File: src/rtl/uart_rx_fifo_param_if.sv
// Host-side read port of uart_rx_fifo_param.
//   read_req         : pop the head entry (master -> slave)
//   read_data        : head entry, first-word-fall-through (slave -> master)
//   rx_fifo_capacity : number of entries held
//   rx_empty/rx_full : FIFO occupancy flags
// Handshake: read_data is valid whenever rx_empty = 0. A pop happens on a
// clk edge where read_req = 1 and rx_empty = 0; read_req while empty is
// ignored. The next entry appears on read_data in the following cycle.
interface uart_rx_fifo_param_if #(
  parameter int DATA_BITS = 8,
  parameter int LOG_DEPTH = 4
);
  logic                 read_req;
  logic [DATA_BITS-1:0] read_data;
  logic [LOG_DEPTH:0]   rx_fifo_capacity;
  logic                 rx_empty;
  logic                 rx_full;

  modport master (
    output read_req,
    input  read_data, rx_fifo_capacity, rx_empty, rx_full
  );

  modport slave (
    input  read_req,
    output read_data, rx_fifo_capacity, rx_empty, rx_full
  );
endinterface

File: src/rtl/uart_rx_fifo_param.sv
// Parametrised UART receiver with a receive FIFO, single clock domain.
// Ports:
//   clk, reset     : system clock, asynchronous active-low reset
//   baud_div       : oversample tick period minus 1, in clk cycles
//   rx             : asynchronous serial line, idle high
//   clear_err      : one-cycle pulse clearing the sticky flags
//   frame_err, parity_err, overrun_err, break_det : sticky error flags
//   dbg_state_o    : current receiver FSM state (IDLE=0 START=1 DATA=2
//                    PARITY=3 STOP=4)
//   host           : FIFO read port (see uart_rx_fifo_param_if)
module uart_rx_fifo_param #(
  parameter int DATA_BITS   = 8,
  parameter int PARITY_MODE = 0,
  parameter int STOP_BITS   = 1,
  parameter int OVERSAMPLE  = 16,
  parameter int LOG_DEPTH   = 4,
  parameter int DIV_WIDTH   = 16
) (
  input  logic                 clk,
  input  logic                 reset,
  input  logic [DIV_WIDTH-1:0] baud_div,
  input  logic                 rx,
  input  logic                 clear_err,
  output logic                 frame_err,
  output logic                 parity_err,
  output logic                 overrun_err,
  output logic                 break_det,
  output logic [2:0]           dbg_state_o,
  uart_rx_fifo_param_if.slave  host
);
  localparam int DEPTH = 2 ** LOG_DEPTH;
  localparam int SW    = $clog2(OVERSAMPLE);
  localparam logic [SW-1:0] S_HALF      = SW'(OVERSAMPLE / 2 - 1);
  localparam logic [SW-1:0] S_LAST      = SW'(OVERSAMPLE - 1);
  localparam logic [3:0]    B_LAST      = 4'(DATA_BITS - 1);
  localparam logic          STOP_LAST   = 1'(STOP_BITS - 1);
  localparam logic          ODD_PARITY  = (PARITY_MODE == 2);
  localparam logic          HAS_PARITY  = (PARITY_MODE != 0);

  typedef enum logic [2:0] {
    IDLE = 3'd0, START = 3'd1, DATA = 3'd2, PARITY = 3'd3, STOP = 3'd4
  } state_t;

  // Two-stage synchroniser, preset to the idle level.
  logic rx_meta_q, rx_s_q;
  always_ff @(posedge clk or negedge reset) begin
    if (!reset) begin
      rx_meta_q <= 1'b1;
      rx_s_q    <= 1'b1;
    end else begin
      rx_meta_q <= rx;
      rx_s_q    <= rx_meta_q;
    end
  end

  state_t               state_q;
  logic                 armed_q;
  logic [SW-1:0]        os_q;
  logic [3:0]           bit_q;
  logic [DATA_BITS-1:0] shift_q;
  logic                 par_q;
  logic                 stop_q;
  logic                 stop_low_q;
  logic                 wr_en_q;
  logic [DATA_BITS-1:0] wr_data_q;
  logic                 brk_evt_q, frm_evt_q, par_evt_q;

  // A start edge is only accepted once the line has been seen high in IDLE,
  // so a line held low after a break cannot retrigger the receiver.
  logic start_go;
  assign start_go = (state_q == IDLE) && armed_q && !rx_s_q;

  // Tick generator. The divisor is latched at each wrap so a new baud_div
  // never truncates a running period; leaving IDLE realigns the phase.
  logic [DIV_WIDTH-1:0] cnt_q, div_q;
  logic                 tick;
  assign tick = (cnt_q == div_q);

  always_ff @(posedge clk or negedge reset) begin
    if (!reset) begin
      cnt_q <= '0;
      div_q <= '0;
    end else if (start_go || tick) begin
      cnt_q <= '0;
      div_q <= baud_div;
    end else begin
      cnt_q <= cnt_q + DIV_WIDTH'(1);
    end
  end

  // Frame evaluation at the final stop sample.
  logic stop_low_now, is_break, par_bad;
  assign stop_low_now = stop_low_q | ~rx_s_q;
  assign is_break     = (shift_q == '0) && (!HAS_PARITY || !par_q) && stop_low_now;
  assign par_bad      = HAS_PARITY && ((^shift_q) ^ par_q ^ ODD_PARITY);

  always_ff @(posedge clk or negedge reset) begin
    if (!reset) begin
      state_q    <= IDLE;
      armed_q    <= 1'b0;
      os_q       <= '0;
      bit_q      <= '0;
      shift_q    <= '0;
      par_q      <= 1'b0;
      stop_q     <= 1'b0;
      stop_low_q <= 1'b0;
      wr_en_q    <= 1'b0;
      wr_data_q  <= '0;
      brk_evt_q  <= 1'b0;
      frm_evt_q  <= 1'b0;
      par_evt_q  <= 1'b0;
    end else begin
      wr_en_q   <= 1'b0;
      brk_evt_q <= 1'b0;
      frm_evt_q <= 1'b0;
      par_evt_q <= 1'b0;
      case (state_q)
        IDLE: begin
          if (rx_s_q) armed_q <= 1'b1;
          if (start_go) begin
            state_q <= START;
            armed_q <= 1'b0;
            os_q    <= '0;
          end
        end
        START: if (tick) begin
          if (os_q == S_HALF) begin
            if (rx_s_q) begin
              state_q <= IDLE;  // glitch shorter than half a bit
            end else begin
              state_q <= DATA;
              os_q    <= '0;
              bit_q   <= '0;
            end
          end else begin
            os_q <= os_q + SW'(1);
          end
        end
        DATA: if (tick) begin
          if (os_q == S_LAST) begin
            os_q    <= '0;
            shift_q <= {rx_s_q, shift_q[DATA_BITS-1:1]};
            if (bit_q == B_LAST) begin
              bit_q      <= '0;
              stop_q     <= 1'b0;
              stop_low_q <= 1'b0;
              state_q    <= HAS_PARITY ? PARITY : STOP;
            end else begin
              bit_q <= bit_q + 4'd1;
            end
          end else begin
            os_q <= os_q + SW'(1);
          end
        end
        PARITY: if (tick) begin
          if (os_q == S_LAST) begin
            os_q    <= '0;
            par_q   <= rx_s_q;
            state_q <= STOP;
          end else begin
            os_q <= os_q + SW'(1);
          end
        end
        STOP: if (tick) begin
          if (os_q == S_LAST) begin
            os_q <= '0;
            if (stop_q == STOP_LAST) begin
              state_q <= IDLE;
              if (is_break)          brk_evt_q <= 1'b1;
              else if (stop_low_now) frm_evt_q <= 1'b1;
              else if (par_bad)      par_evt_q <= 1'b1;
              else begin
                wr_en_q   <= 1'b1;
                wr_data_q <= shift_q;
              end
            end else begin
              stop_q     <= stop_q + 1'b1;
              stop_low_q <= stop_low_now;
            end
          end else begin
            os_q <= os_q + SW'(1);
          end
        end
        default: state_q <= IDLE;
      endcase
    end
  end

  assign dbg_state_o = state_q;

  // Receive FIFO; the extra pointer bit distinguishes full from empty.
  logic [DATA_BITS-1:0] mem_q [DEPTH];
  logic [LOG_DEPTH:0]   wr_ptr_q, rd_ptr_q;
  logic                 empty, full, pop, push, overrun_evt;

  assign empty       = (wr_ptr_q == rd_ptr_q);
  assign full        = (wr_ptr_q[LOG_DEPTH] != rd_ptr_q[LOG_DEPTH]) &&
                       (wr_ptr_q[LOG_DEPTH-1:0] == rd_ptr_q[LOG_DEPTH-1:0]);
  assign pop         = host.read_req && !empty;
  // A pop frees the slot in the same cycle, so a write into a full FIFO
  // still succeeds when it coincides with a read.
  assign push        = wr_en_q && (!full || pop);
  assign overrun_evt = wr_en_q && full && !pop;

  always_ff @(posedge clk) begin
    if (push) mem_q[wr_ptr_q[LOG_DEPTH-1:0]] <= wr_data_q;
  end

  always_ff @(posedge clk or negedge reset) begin
    if (!reset) begin
      wr_ptr_q <= '0;
      rd_ptr_q <= '0;
    end else begin
      if (push) wr_ptr_q <= wr_ptr_q + (LOG_DEPTH+1)'(1);
      if (pop)  rd_ptr_q <= rd_ptr_q + (LOG_DEPTH+1)'(1);
    end
  end

  assign host.rx_fifo_capacity = wr_ptr_q - rd_ptr_q;
  assign host.rx_empty         = empty;
  assign host.rx_full          = full;
  assign host.read_data        = empty ? '0 : mem_q[rd_ptr_q[LOG_DEPTH-1:0]];

  // Sticky flags: a new event overrides a coincident clear.
  logic frame_err_q, parity_err_q, overrun_err_q, break_det_q;
  always_ff @(posedge clk or negedge reset) begin
    if (!reset) begin
      frame_err_q   <= 1'b0;
      parity_err_q  <= 1'b0;
      overrun_err_q <= 1'b0;
      break_det_q   <= 1'b0;
    end else begin
      frame_err_q   <= frm_evt_q   || (frame_err_q   && !clear_err);
      parity_err_q  <= par_evt_q   || (parity_err_q  && !clear_err);
      overrun_err_q <= overrun_evt || (overrun_err_q && !clear_err);
      break_det_q   <= brk_evt_q   || (break_det_q   && !clear_err);
    end
  end

  assign frame_err   = frame_err_q;
  assign parity_err  = parity_err_q;
  assign overrun_err = overrun_err_q;
  assign break_det   = break_det_q;
endmodule

File: src/flat_wrapper.sv
// flat-port wrapper written by rule: the top's interface ports become plain ports
module uart_rx_fifo_param_flat 
#(
  parameter int DATA_BITS   = 8,
  parameter int PARITY_MODE = 0,
  parameter int STOP_BITS   = 1,
  parameter int OVERSAMPLE  = 16,
  parameter int LOG_DEPTH   = 4,
  parameter int DIV_WIDTH   = 16
)
  (clk, reset, baud_div, rx, clear_err, frame_err, parity_err, overrun_err, break_det, dbg_state_o, host_read_req, host_read_data, host_rx_fifo_capacity, host_rx_empty, host_rx_full);
  uart_rx_fifo_param_if #(.DATA_BITS(DATA_BITS), .LOG_DEPTH(LOG_DEPTH)) host_i ();
  input  logic clk;
  input  logic reset;
  input  logic [DIV_WIDTH-1:0] baud_div;
  input  logic rx;
  input  logic clear_err;
  output logic frame_err;
  output logic parity_err;
  output logic overrun_err;
  output logic break_det;
  output logic [2:0] dbg_state_o;
  input wire logic [$bits(host_i.read_req)-1:0] host_read_req;
  output wire logic [$bits(host_i.read_data)-1:0] host_read_data;
  output wire logic [$bits(host_i.rx_fifo_capacity)-1:0] host_rx_fifo_capacity;
  output wire logic [$bits(host_i.rx_empty)-1:0] host_rx_empty;
  output wire logic [$bits(host_i.rx_full)-1:0] host_rx_full;
  assign host_i.read_req = host_read_req;
  assign host_read_data = host_i.read_data;
  assign host_rx_fifo_capacity = host_i.rx_fifo_capacity;
  assign host_rx_empty = host_i.rx_empty;
  assign host_rx_full = host_i.rx_full;
  uart_rx_fifo_param #(.DATA_BITS(DATA_BITS), .PARITY_MODE(PARITY_MODE), .STOP_BITS(STOP_BITS), .OVERSAMPLE(OVERSAMPLE), .LOG_DEPTH(LOG_DEPTH), .DIV_WIDTH(DIV_WIDTH)) u_core (.clk(clk), .reset(reset), .baud_div(baud_div), .rx(rx), .clear_err(clear_err), .frame_err(frame_err), .parity_err(parity_err), .overrun_err(overrun_err), .break_det(break_det), .dbg_state_o(dbg_state_o), .host(host_i));
endmodule
File: config.mk
export PLATFORM = ihp-sg13g2
export DESIGN_NAME = uart_rx_fifo_param_flat
export DESIGN_NICKNAME = d
export VERILOG_FILES = /design/src/rtl/uart_rx_fifo_param_if.sv /design/src/rtl/uart_rx_fifo_param.sv /design/src/flat_wrapper.sv
export SDC_FILE = /design/constraint.sdc
export NUM_CORES = 1
export LEC_CHECK = 0
export BUFFER_PORTS_ARGS = -buffer_cell sg13g2_buf_2
export CORE_MARGIN = 24
export CORE_UTILIZATION = 60
export CTS_CLUSTER_SIZE = 6
export DETAILED_ROUTE_END_ITERATION = 10
export GPL_TIMING_DRIVEN = 0
export PLACE_DENSITY = 0.89
export SETUP_SLACK_MARGIN = 0.5
export SYNTH_ARGS = -nofsm -noshare
export SYNTH_HDL_FRONTEND = slang
export SYNTH_SLANG_ARGS = --single-unit
File: constraint.sdc
create_clock -name clk -period 1.75 [get_ports clk]
set_input_delay 0.0875 -clock clk [delete_from_list [all_inputs] [get_ports clk]]
set_output_delay 0.0875 -clock clk [all_outputs]
set_load 0.1 [all_outputs]
==> out/qor.json, run 1 <==
{
  "status": "finished clean",
  "layout-drive-gt1-share_pct": 25.5,
  "area_delta_synth_final_pct": 36.9,
  "diodes": 0,
  "seq_area_frac_synth_pct": 54.5,
  "routed_wl_um": 48700,
  "design.die.area_sq_um": 50400,
  "vias": 8146,
  "drv_cap": 0,
  "holdCritPathClass": "input pin to async pin",
  "drt-wirelength-per-cell_um": 43.1,
  "clk_root_buffer_cell": "sg13g2_buf_8",
  "wire_length_of_the_first_global_routing_pass_um": 61600,
  "post_synthesis_cell_type_with_the_largest_combined_area": "sg13g2_dfrbpq_1",
  "grt_util_all_layers_pct": 10.8,
  "synth_cell_types": 35,
  "final_hold_viol_count": 0,
  "yosys_warnings": 1,
  "total_power_mw": 16.9,
  "finalCoreUtilization_pct": 83.5,
  "setup.worst_path.end_class": "flip-flop",
  "rows": 46,
  "worst-path-max-fanout": 5,
  "floorplan.tapcells": 0,
  "area_of_the_core_sq_um": 30600,
  "buffer_ports.inserted": 42,
  "ios": 43,
  "critical_path.startpoint_type": "flip-flop",
  "metal2_length_um": 26700,
  "power_leakage_nw": 639,
  "first_global_vias": 7642,
  "p_per_area_nw_per_um2": 661,
  "floorplan_die_width_um": 224,
  "first_pass_iters": 5,
  "peakVddDrop_mv": 10.3,
  "post-route-cell-area_sq_um": 25600,
  "nets": 1133,
  "worstSetupPathType": "flip-flop to flip-flop",
  "nFillCells": 763,
  "dp.final_hpwl_um": 23200,
  "period_share_pct": 99.5,
  "max_slew_margin_pct": 87.6,
  "drt-initial-drc-count": 769,
  "dpl_cell_area_sq_um": 20600,
  "tritoncts": "built",
  "grt_max_degree": 9,
  "cts_inserted_buffers": 44,
  "slew_viol_final": 0,
  "post-route-min-period_ns": 1.74,
  "place_congestion": 0.482,
  "max_slew.worst_pin.slew_ns": 0.312,
  "htree_num_levels": 3,
  "cp_data_arrival_time_ns": 1.92,
  "synth-seq-cells": 208,
  "wl_metal4_um": 4860,
  "setup_repair_after_global_routing_missed_its_margin": "true",
  "postLayoutSetupSlackWorst_ns": 0.00884,
  "vias_per_cell": 7.21,
  "die_height_um": 224,
  "dp_worst_setup_slack_ns": -0.489,
  "insertion_delay_ns": 0.31,
  "cp.required_ns": 1.93,
  "fanout_violations": 0,
  "clockBufferDepth": 3,
  "drt.antenna.violating_nets": 0,
  "cts.reportedPaths.clkPinSlew_ns": 0.03,
  "postSynthAreaPerCell_sq_um": 24.7,
  "most-common-layout-cells": "sg13g2_dfrbpq_1 (198), sg13g2_mux2_1 (164), sg13g2_tiehi (128)",
  "dr_wl_metal3_um": 17100,
  "fmax_mhz": 574,
  "route.detailed.drc": 0,
  "placed_cells_incl_taps": 974,
  "mostFrequentLayoutCell": "sg13g2_dfrbpq_1",
  "finish.cell_count_without_fillers": 1130,
  "initial_utilization_pct": 61.0,
  "cts.sinks": 208,
  "timing.clock.skew_ns": 0.0145,
  "gr_overflow_total": 0,
  "post_synth_inst_count": 756,
  "setup_viol_count_final": 0,
  "mappedNetlistArea_sq_um": 18700,
  "antenna_found_initial": 0,
  "synth_top_area_share_pct": 54.5,
  "netlist_top_cells_area": "sg13g2_dfrbpq_1 (55%), sg13g2_mux2_1 (16%), sg13g2_mux4_1 (8.2%), sg13g2_buf_8 (3.0%), sg13g2_xnor2_1 (2.4%)"
}
-- metrics by stage --
stage | setup TNS, ns | hold slack (ns)
detailed placement | -9.68 | 0.188
floorplan | -9.74 | 0.138
finish | 0 | 0.193
CTS | 0 | 0.159
global route | -1.71 | 0.171
global placement | 0 | 0.187
-- worst max-delay path, stage by stage, from the launching register on --
cell and delay, ns:
sg13g2_dfrbpq_1 0.21, sg13g2_buf_8 0.10, sg13g2_xnor2_1 0.09, sg13g2_nand4_1 0.21, sg13g2_nor4_2 0.20, sg13g2_buf_4 0.16, sg13g2_buf_16 0.08, sg13g2_or2_1 0.09
sg13g2_buf_8 0.11, sg13g2_buf_16 0.08, sg13g2_buf_16 0.07, sg13g2_mux2_1 0.19
-- Yosys cell counts --
cell	number
sg13g2_a21oi_1	9
sg13g2_buf_1	11
sg13g2_nor2_1	39
sg13g2_nor3_2	2
sg13g2_or2_1	4
sg13g2_nor4_1	4
sg13g2_inv_1	15
sg13g2_dlygate4sd2_1	9
sg13g2_mux2_1	164
sg13g2_and4_1	4
sg13g2_buf_16	2
sg13g2_nor4_2	1
sg13g2_nor2b_1	15
sg13g2_dfrbpq_1	208
sg13g2_a221oi_1	1
sg13g2_buf_2	9
sg13g2_nor3_1	8
sg13g2_nand2_1	14
sg13g2_buf_8	24
sg13g2_xnor2_1	31
sg13g2_mux4_1	40
sg13g2_nand3_1	24
sg13g2_buf_4	21
sg13g2_a22oi_1	4
sg13g2_or4_1	1
sg13g2_and2_1	9
sg13g2_nand3b_1	4
sg13g2_nand2b_1	7
sg13g2_and3_1	5
sg13g2_tiehi	1
sg13g2_o21ai_1	12
sg13g2_nand4_1	11
sg13g2_a21o_1	7
sg13g2_xor2_1	20
sg13g2_nor2_2	16
-- routing by layer --
layer,share of wire [%],GRT usage [%]
Metal2,55,29.9
Metal3,35,13.8
Metal4,10,1.25
Metal5,0.018,0
-- area by class of cell --
type	count	area, sq um	share of cell area [%]
flip-flops and latches	208	10200	39.9
multi-input cells	456	7330	28.7
repair buffers	183	3250	12.7
clock buffers	63	2130	8.32
plain buffers	76	1640	6.42
tie cells	128	929	3.63
inverters	15	85.3	0.333
clock inverters	1	7.26	0.0284
-- repair_timing --
| item | in CTS | in global routing |
|---|---|---|
| endpoints found under the setup margin | 217 | 217 |
| gates cloned | 0 | 0 |
| setup buffers | 37 | 36 |
| hold buffers | 19 | 0 |
| pin swaps | 32 | 24 |
| resized for setup | 179 | 57 |
| hold endpoints to repair | 20 | 0 |
-- kinds of logic (layout without fill, tap and decap cells) --
logic type | count (synthesis) | in the layout | synth area share (%)
buffers and inverters | 91 | 338 | 7.15
other | 1 | 128 | 0.0389
and+or+nand+nor | 168 | 168 | 8.41
xor gates and xnor gates | 51 | 51 | 3.96
muxes | 204 | 204 | 24.1
AOI/OAI and AO/OA | 33 | 33 | 1.81
DFF | 208 | 208 | 54.5
-- sequential cells by signal, summed over array words and instances (netlist names), 3 cells and up --
signal,cells
u_core.wr_ptr_q,5
u_core.mem_q,128
u_core.os_q,4
u_core.rd_ptr_q,5
u_core.div_q,16
u_core.wr_data_q,8
u_core.bit_q,4
u_core.shift_q,8
u_core.cnt_q,16
u_core.dbg_state_o,3
-- path summary, 6_finish.rpt --
kind | startpoint | to | slack [ns] | cells past startpoint
worst min-delay path | reset | u_core.stop_low_q | 0.19 | 2
max in group asynchronous | reset | u_core.div_q[12] | 0.91 | 4
worst max register to register | u_core.cnt_q[5] | u_core.div_q[1] | 0.009 | 11
min in group clk | u_core.rx_meta_q | u_core.rx_s_q | 0.21 | 0
worst max-delay path | u_core.cnt_q[5] | u_core.div_q[1] | 0.009 | 11
worst min register to register | u_core.rx_meta_q | u_core.rx_s_q | 0.21 | 0
-- where the power goes --
group | total [mW] | internal (mW) | switching, mW
logic | 4.23 | 2.50 | 1.73
registers | 7.12 | 6.90 | 0.216
clock network | 5.56 | 3.77 | 1.79
total | 16.9 | 13.2 | 3.73
Note: power is estimated with default switching activity, not from simulation.
==> inputs of run 2 (changes only) <==
--- a/config.mk
+++ b/config.mk
@@ -11,6 +11,7 @@
 export CTS_CLUSTER_SIZE = 6
 export DETAILED_ROUTE_END_ITERATION = 10
 export GPL_TIMING_DRIVEN = 0
+export MAX_ROUTING_LAYER = Metal4
 export PLACE_DENSITY = 0.89
 export SETUP_SLACK_MARGIN = 0.5
 export SYNTH_ARGS = -nofsm -noshare
==> out/qor.json, run 2 (same netlist as run 1, synthesis figures left out) <==
{
  "status": "complete, but fails checks",
  "violations": "setup timing",
  "grt_max_degree": {"value": 9, "change": "unchanged"},
  "placed_cells_incl_taps": {"value": 974, "change": "unchanged"},
  "drt-initial-drc-count": {"value": 830, "change": "+7.9%"},
  "post-route-cell-area": {"value": 25600, "unit": "sq um", "change": "about the same"},
  "globalRoutemetal2Util": {"value": 30.0, "unit": "%", "change": "+0.12 points"},
  "tritoncts": "built",
  "fin_setup_tns": {"value": -0.336, "unit": "ns", "change": "-0.336 ns"},
  "dp.final_hpwl": {"value": 23200, "unit": "um", "change": "unchanged"},
  "dpl_cell_area": {"value": 20600, "unit": "sq um", "change": "unchanged"},
  "floorplan.tapcells": {"value": 0, "change": "unchanged"},
  "nFillCells": {"value": 790, "change": "+3.5%"},
  "largest_reg_flops": {"value": 128, "change": "unchanged"},
  "timing.clock.skew": {"value": 0.0164, "unit": "ns", "change": "+0.00188 ns"},
  "final_hold_viol_count": {"value": 0, "change": "unchanged"},
  "htree_num_levels": {"value": 3, "change": "unchanged"},
  "max_slew.worst_pin.slew": {"value": 0.322, "unit": "ns", "change": "+0.0105 ns"},
  "diodes": {"value": 0, "change": "unchanged"},
  "area_delta_synth_final": {"value": 36.9, "unit": "%", "change": "about the same"},
  "period_share": {"value": 104, "unit": "%", "change": "+4.6 points"},
  "routed_wl": {"value": 49300, "unit": "um", "change": "+1.3%"},
  "gr_overflow_total": {"value": 0, "change": "unchanged"},
  "max_slew_margin": {"value": 87.1, "unit": "%", "change": "-0.42 points"},
  "grt-busiest-layer": "Metal2",
  "fanout_violations": {"value": 0, "change": "unchanged"},
  "layout-drive-gt1-share": {"value": 25.6, "unit": "%", "change": "+0.066 points"},
  "finish.cell_count_without_fillers": {"value": 1131, "change": "+0.088%"},
  "globalRoutemetal4Util": {"value": 1.27, "unit": "%", "change": "+0.017 points"},
  "most-common-layout-cells": "sg13g2_dfrbpq_1 (198), sg13g2_mux2_1 (164), sg13g2_tiehi (128)",
  "dr_wl_metal3": {"value": 17200, "unit": "um", "change": "+0.68%"},
  "dp_worst_setup_slack": {"value": -0.489, "unit": "ns", "change": "unchanged"},
  "worst-path-max-fanout": {"value": 5, "change": "unchanged"},
  "nets": {"value": 1134, "change": "+0.088%"},
  "area_of_the_core": {"value": 30600, "unit": "sq um", "change": "unchanged"},
  "drt-wirelength-per-cell": {"value": 43.6, "unit": "um", "change": "+1.2%"},
  "slew_viol_final": {"value": 0, "change": "unchanged"},
  "peakVddDrop": {"value": 27.3, "unit": "mV", "change": "+160%"},
  "drv_cap": {"value": 0, "change": "unchanged"},
  "postLayoutSetupSlackWorst": {"value": -0.0719, "unit": "ns", "change": "-0.0808 ns"},
  "route.detailed.drc": {"value": 0, "change": "unchanged"},
  "insertion_delay": {"value": 0.31, "unit": "ns", "change": "about the same"},
  "setup.worst_path.end_class": "flip-flop",
  "vias": {"value": 8093, "change": "-0.65%"},
  "global_route.usage.metal3": {"value": 13.8, "unit": "%", "change": "-0.020 points"},
  "buffer_ports.inserted": {"value": 42, "change": "unchanged"},
  "power_leakage": {"value": 634, "unit": "nW", "change": "-0.73%"},
  "setup_repair_after_global_routing_missed_its_margin": "true",
  "worstSetupPathType": "flip-flop to flip-flop",
  "fmax": {"value": 549, "unit": "MHz", "change": "-4.4%"},
  "clockBufferDepth": {"value": 3, "change": "unchanged"},
  "critical_path.startpoint_type": "flip-flop",
  "first_global_vias": {"value": 7655, "change": "+0.17%"},
  "cts.sinks": {"value": 208, "change": "unchanged"},
  "timing.hold.ws": {"value": 0.185, "unit": "ns", "change": "-0.00803 ns"},
  "ios": {"value": 43, "change": "unchanged"},
  "design.die.area": {"value": 50400, "unit": "sq um", "change": "unchanged"},
  "p_per_area": {"value": 662, "unit": "nW/um^2", "change": "+0.14%"},
  "cts.reportedPaths.clkPinSlew": {"value": 0.03, "unit": "ns", "change": "about the same"},
  "initial_utilization": {"value": 61.0, "unit": "%", "change": "unchanged"},
  "clk_root_buffer_cell": "sg13g2_buf_8",
  "wire_length_of_the_first_global_routing_pass": {"value": 62000, "unit": "um", "change": "+0.78%"},
  "place_congestion": {"value": 0.594, "change": "+23%"},
  "antenna_found_initial": {"value": 0, "change": "unchanged"},
  "vias_per_cell": {"value": 7.16, "change": "-0.74%"},
  "cp.required": {"value": 1.93, "unit": "ns", "change": "about the same"},
  "first_pass_iters": {"value": 5, "change": "unchanged"},
  "mostFrequentLayoutCell": "sg13g2_dfrbpq_1",
  "drt.antenna.violating_nets": {"value": 0, "change": "unchanged"},
  "setup_viol_count_final": {"value": 16, "change": "+16"},
  "floorplan_die_width": {"value": 224, "unit": "um", "change": "unchanged"},
  "grt_util_all_layers": {"value": 14.9, "unit": "%", "change": "+4.2 points"},
  "rows": {"value": 46, "change": "unchanged"},
  "post-route-min-period": {"value": 1.82, "unit": "ns", "change": "+0.0808 ns"},
  "holdCritPathClass": "input pin to async pin",
  "cts_inserted_buffers": {"value": 44, "change": "unchanged"},
  "wl_metal4": {"value": 5360, "unit": "um", "change": "+10%"},
  "metal2_length": {"value": 26700, "unit": "um", "change": "about the same"},
  "die_height": {"value": 224, "unit": "um", "change": "unchanged"},
  "cp_data_arrival_time": {"value": 2.00, "unit": "ns", "change": "+0.08 ns"}
}
-- run 2: changes by cell type in the layout (fill, tap and decap cells not counted), sizes merged --
cell	previous run	this run
buf	294	295
-- run 2: final timing paths --
| path | cells past startpoint | slack, ns | start | endpoint |
|---|---|---|---|---|
| worst max-delay path | 10 | -0.07 | u_core.cnt_q[9] | u_core.div_q[1] |
| worst min-delay path | 2 | 0.18 | reset | u_core.wr_ptr_q[4] |
| worst max register to register | 10 | -0.07 | u_core.cnt_q[9] | u_core.div_q[1] |
| worst min register to register | 0 | 0.22 | u_core.rx_meta_q | u_core.rx_s_q |
| max in group asynchronous | 4 | 0.92 | reset | u_core.div_q[12] |
| min in group clk | 0 | 0.22 | u_core.rx_meta_q | u_core.rx_s_q |
-- run 2: power by group --
| part | switching [mW] | internal [mW] | total (mW) |
|---|---|---|---|
| Combinational | 1.73 | 2.49 | 4.22 |
| Clock | 1.82 | 3.77 | 5.59 |
| Sequential | 0.215 | 6.90 | 7.12 |
| Total | 3.76 | 13.2 | 16.9 |
-- run 2: critical path: stages (launching register included) --
cell             delay, ns
sg13g2_dfrbpq_1       0.25
sg13g2_xnor2_1        0.21
sg13g2_nand4_1        0.28
sg13g2_nor4_2         0.17
sg13g2_buf_4          0.16
sg13g2_buf_16         0.08
sg13g2_or2_1          0.09
sg13g2_buf_8          0.11
sg13g2_buf_16         0.08
sg13g2_buf_16         0.07
sg13g2_mux2_1         0.19
-- run 2: per-stage QoR --
stage / power, mW / utilization (%)
2_1_floorplan: 9.50 / -
3_3_place_gp: 9.91 / 66.0
3_5_place_dp: 10.1 / 67.1
4_1_cts: 16.2 / 80.7
5_1_grt: 17.3 / 83.5
6_report: 16.9 / 83.5
-- run 2: final cells by class --
cell class	count	area (sq um)	share of cell area, %
timing repair buffer	184	3250	12.7
buffer	76	1640	6.42
clock inverter	1	7.26	0.0284
sequential	208	10200	39.9
multi-input combinational	456	7330	28.7
clock buffer	63	2130	8.32
inverter	15	85.3	0.333
tie	128	929	3.63
-- run 2: metal layers --
metal,vias up,share of wire (%)
Metal5,-,0
Metal4,0,11
Metal2,4024,54
Metal1,3485,-
Metal3,584,35
-- run 2: timing repair --
| item | in CTS | in global routing |
|---|---|---|
| hold endpoints to repair | 20 | 0 |
| pin swaps | 32 | 25 |
| setup buffers | 37 | 37 |
| resized for setup | 179 | 56 |
| setup endpoints to repair | 217 | 217 |
| hold buffers | 19 | 0 |
==> inputs of run 3 (changes only) <==
--- a/config.mk
+++ b/config.mk
@@ -7,12 +7,12 @@
 export LEC_CHECK = 0
 export BUFFER_PORTS_ARGS = -buffer_cell sg13g2_buf_2
 export CORE_MARGIN = 24
-export CORE_UTILIZATION = 60
+export CORE_UTILIZATION = 45
 export CTS_CLUSTER_SIZE = 6
 export DETAILED_ROUTE_END_ITERATION = 10
 export GPL_TIMING_DRIVEN = 0
 export MAX_ROUTING_LAYER = Metal4
-export PLACE_DENSITY = 0.89
+export PLACE_DENSITY = 0.71
 export SETUP_SLACK_MARGIN = 0.5
 export SYNTH_ARGS = -nofsm -noshare
 export SYNTH_HDL_FRONTEND = slang
==> out/qor.json, run 3 (same netlist as run 1, synthesis figures left out) <==
{
  "status": "finished clean",
  "critical_path.startpoint_type": "flip-flop",
  "place_congestion": {"value": 0.556, "change": "-6.4%"},
  "holdCritPathClass": "input pin to flip-flop",
  "peakVddDrop": {"value": 6.05, "unit": "mV", "change": "-78%"},
  "rows": {"value": 53, "change": "+15%"},
  "dp.final_hpwl": {"value": 23500, "unit": "um", "change": "+1.1%"},
  "postLayoutSetupSlackWorst": {"value": 0.133, "unit": "ns", "change": "+0.205 ns"},
  "first_global_vias": {"value": 7026, "change": "-8.2%"},
  "initial_utilization": {"value": 45.8, "unit": "%", "change": "-15 points"},
  "fin_setup_tns": {"value": 0, "unit": "ns", "change": "+0.336 ns"},
  "post-route-min-period": {"value": 1.62, "unit": "ns", "change": "-0.205 ns"},
  "setup_viol_count_final": {"value": 0, "change": "-16"},
  "drt-wirelength-per-cell": {"value": 29.7, "unit": "um", "change": "-32%"},
  "tritoncts": "built",
  "drt.antenna.violating_nets": {"value": 0, "change": "unchanged"},
  "insertion_delay": {"value": 0.30, "unit": "ns", "change": "about the same"},
  "grt_util_all_layers": {"value": 9.75, "unit": "%", "change": "-5.2 points"},
  "timing.clock.skew": {"value": 0.00920, "unit": "ns", "change": "-0.00722 ns"},
  "design.die.area": {"value": 63400, "unit": "sq um", "change": "+26%"},
  "cp_data_arrival_time": {"value": 1.53, "unit": "ns", "change": "-0.47 ns"},
  "buffer_ports.inserted": {"value": 42, "change": "unchanged"},
  "drv_cap": {"value": 0, "change": "unchanged"},
  "setup.worst_path.end_class": "primary output",
  "floorplan_die_width": {"value": 252, "unit": "um", "change": "+12%"},
  "dpl_cell_area": {"value": 20600, "unit": "sq um", "change": "unchanged"},
  "first_pass_iters": {"value": 4, "change": "-1"},
  "finish.cell_count_without_fillers": {"value": 1120, "change": "-0.97%"},
  "dp_worst_setup_slack": {"value": -0.507, "unit": "ns", "change": "-0.0183 ns"},
  "total_power": {"value": 16.7, "unit": "mW", "change": "-1.5%"},
  "post-route-cell-area": {"value": 25400, "unit": "sq um", "change": "-0.59%"},
  "route.detailed.drc": {"value": 0, "change": "unchanged"},
  "cts_inserted_buffers": {"value": 44, "change": "unchanged"},
  "cp.required": {"value": 1.66, "unit": "ns", "change": "-0.27 ns"},
  "most-common-layout-cells": "sg13g2_dfrbpq_1 (199), sg13g2_mux2_1 (164), sg13g2_tiehi (128)",
  "max_slew_margin": {"value": 89.2, "unit": "%", "change": "+2.1 points"},
  "clockBufferDepth": {"value": 3, "change": "unchanged"},
  "diodes": {"value": 0, "change": "unchanged"},
  "htree_num_levels": {"value": 3, "change": "unchanged"},
  "area_of_the_core": {"value": 40800, "unit": "sq um", "change": "+33%"},
  "wire_length_of_the_first_global_routing_pass": {"value": 50900, "unit": "um", "change": "-18%"},
  "fmax": {"value": 618, "unit": "MHz", "change": "+13%"},
  "nFillCells": {"value": 1770, "change": "+120%"},
  "layout-drive-gt1-share": {"value": 24.9, "unit": "%", "change": "-0.64 points"},
  "floorplan.tapcells": {"value": 0, "change": "unchanged"},
  "routed_wl": {"value": 33200, "unit": "um", "change": "-33%"},
  "antenna_found_initial": {"value": 0, "change": "unchanged"},
  "power_leakage": {"value": 1240, "unit": "nW", "change": "+95%"},
  "final_hold_viol_count": {"value": 0, "change": "unchanged"},
  "cts.reportedPaths.clkPinSlew": {"value": 0.02, "unit": "ns", "change": "about the same"},
  "grt_max_degree": {"value": 9, "change": "unchanged"},
  "max_slew.worst_pin.slew": {"value": 0.271, "unit": "ns", "change": "-0.0515 ns"},
  "clk_root_buffer_cell": "sg13g2_buf_8",
  "cts.sinks": {"value": 208, "change": "unchanged"},
  "mostFrequentLayoutCell": "sg13g2_dfrbpq_1",
  "slew_viol_final": {"value": 0, "change": "unchanged"},
  "drt-initial-drc-count": {"value": 270, "change": "-67%"},
  "gr_overflow_total": {"value": 0, "change": "unchanged"},
  "nets": {"value": 1124, "change": "-0.88%"},
  "die_height": {"value": 252, "unit": "um", "change": "+12%"},
  "placed_cells_incl_taps": {"value": 974, "change": "unchanged"},
  "setup_repair_after_global_routing_missed_its_margin": "true",
  "period_share": {"value": 92.4, "unit": "%", "change": "-12 points"},
  "vias_per_cell": {"value": 5.72, "change": "-20%"},
  "worst-path-max-fanout": {"value": 8, "change": "+3"},
  "worstSetupPathType": "flip-flop to primary output",
  "ios": {"value": 43, "change": "unchanged"},
  "p_per_area": {"value": 656, "unit": "nW/um^2", "change": "-0.96%"},
  "vias": {"value": 6402, "change": "-21%"},
  "fanout_violations": {"value": 0, "change": "unchanged"},
  "area_delta_synth_final_pct": 36.1,
  "largest_reg_flops": {"value": 128, "change": "unchanged"}
}
## run 3: power breakdown
part,internal (mW),total [mW],switching (mW)
Sequential,6.91,7.08,0.177
Combinational,2.61,4.21,1.59
Clock,3.76,5.38,1.62
## run 3: cell type report
| type | count | area, sq um | share of cell area, % |
|---|---|---|---|
| Tie cell | 128 | 929 | 3.65 |
| Multi-Input combinational cell | 456 | 7320 | 28.8 |
| Timing Repair Buffer | 174 | 3120 | 12.3 |
| Inverter | 15 | 85.3 | 0.335 |
| Buffer | 76 | 1640 | 6.44 |
| Clock inverter | 1 | 7.26 | 0.0285 |
| Clock buffer | 62 | 2120 | 8.34 |
| Sequential cell | 208 | 10200 | 40.1 |
## run 3: metrics by stage
| stage | utilization, % | hold slack (ns) |
|---|---|---|
| after global placement | 49.6 | 0.188 |
| after detailed placement | 50.4 | 0.191 |
| final | 62.4 | 0.0310 |
| after global routing | 62.4 | 0.0295 |
| after floorplan | - | 0.138 |
| after CTS | 61.2 | 0.0167 |
## run 3: final timing paths
path / startpoint / to / slack (ns) / cells past startpoint
min in group asynchronous: reset / u_core.rx_meta_q / 0.17 / 2
max: u_core.rd_ptr_q[0] / host_read_data[0] / 0.13 / 8
max in group asynchronous: reset / u_core.shift_q[6] / 0.84 / 5
min reg2reg: u_core.rx_meta_q / u_core.rx_s_q / 0.19 / 0
max reg2reg: u_core.wr_ptr_q[1] / u_core.mem_q[14][1] / 0.22 / 12
min: host_read_req / u_core.rd_ptr_q[1] / 0.03 / 3
## run 3: what timing repair did
item	CTS	global route
hold buffers	18	0
endpoints found under the hold margin	19	0
setup buffers	45	20
gates cloned	0	0
resized for setup	183	34
pin swaps	35	21
setup endpoints to repair	217	216
## run 3: worst max-delay path, cell delays in order, from the launching register on
cell and delay, ns:
sg13g2_dfrbpq_2 0.21, sg13g2_buf_16 0.09, sg13g2_buf_16 0.07, sg13g2_buf_16 0.07
sg13g2_buf_16 0.08, sg13g2_mux4_1 0.25, sg13g2_mux4_1 0.24, sg13g2_nor2b_2 0.11
sg13g2_buf_8 0.10
## run 3: layer usage
metal   track usage, %  vias to the layer above  routed length, um
Metal2            18.0                     2885              18200
Metal1               -                     3457                  -
Metal5               -                        -                  0
Metal4          0.0278                        0                918
Metal3            10.9                       60              14100
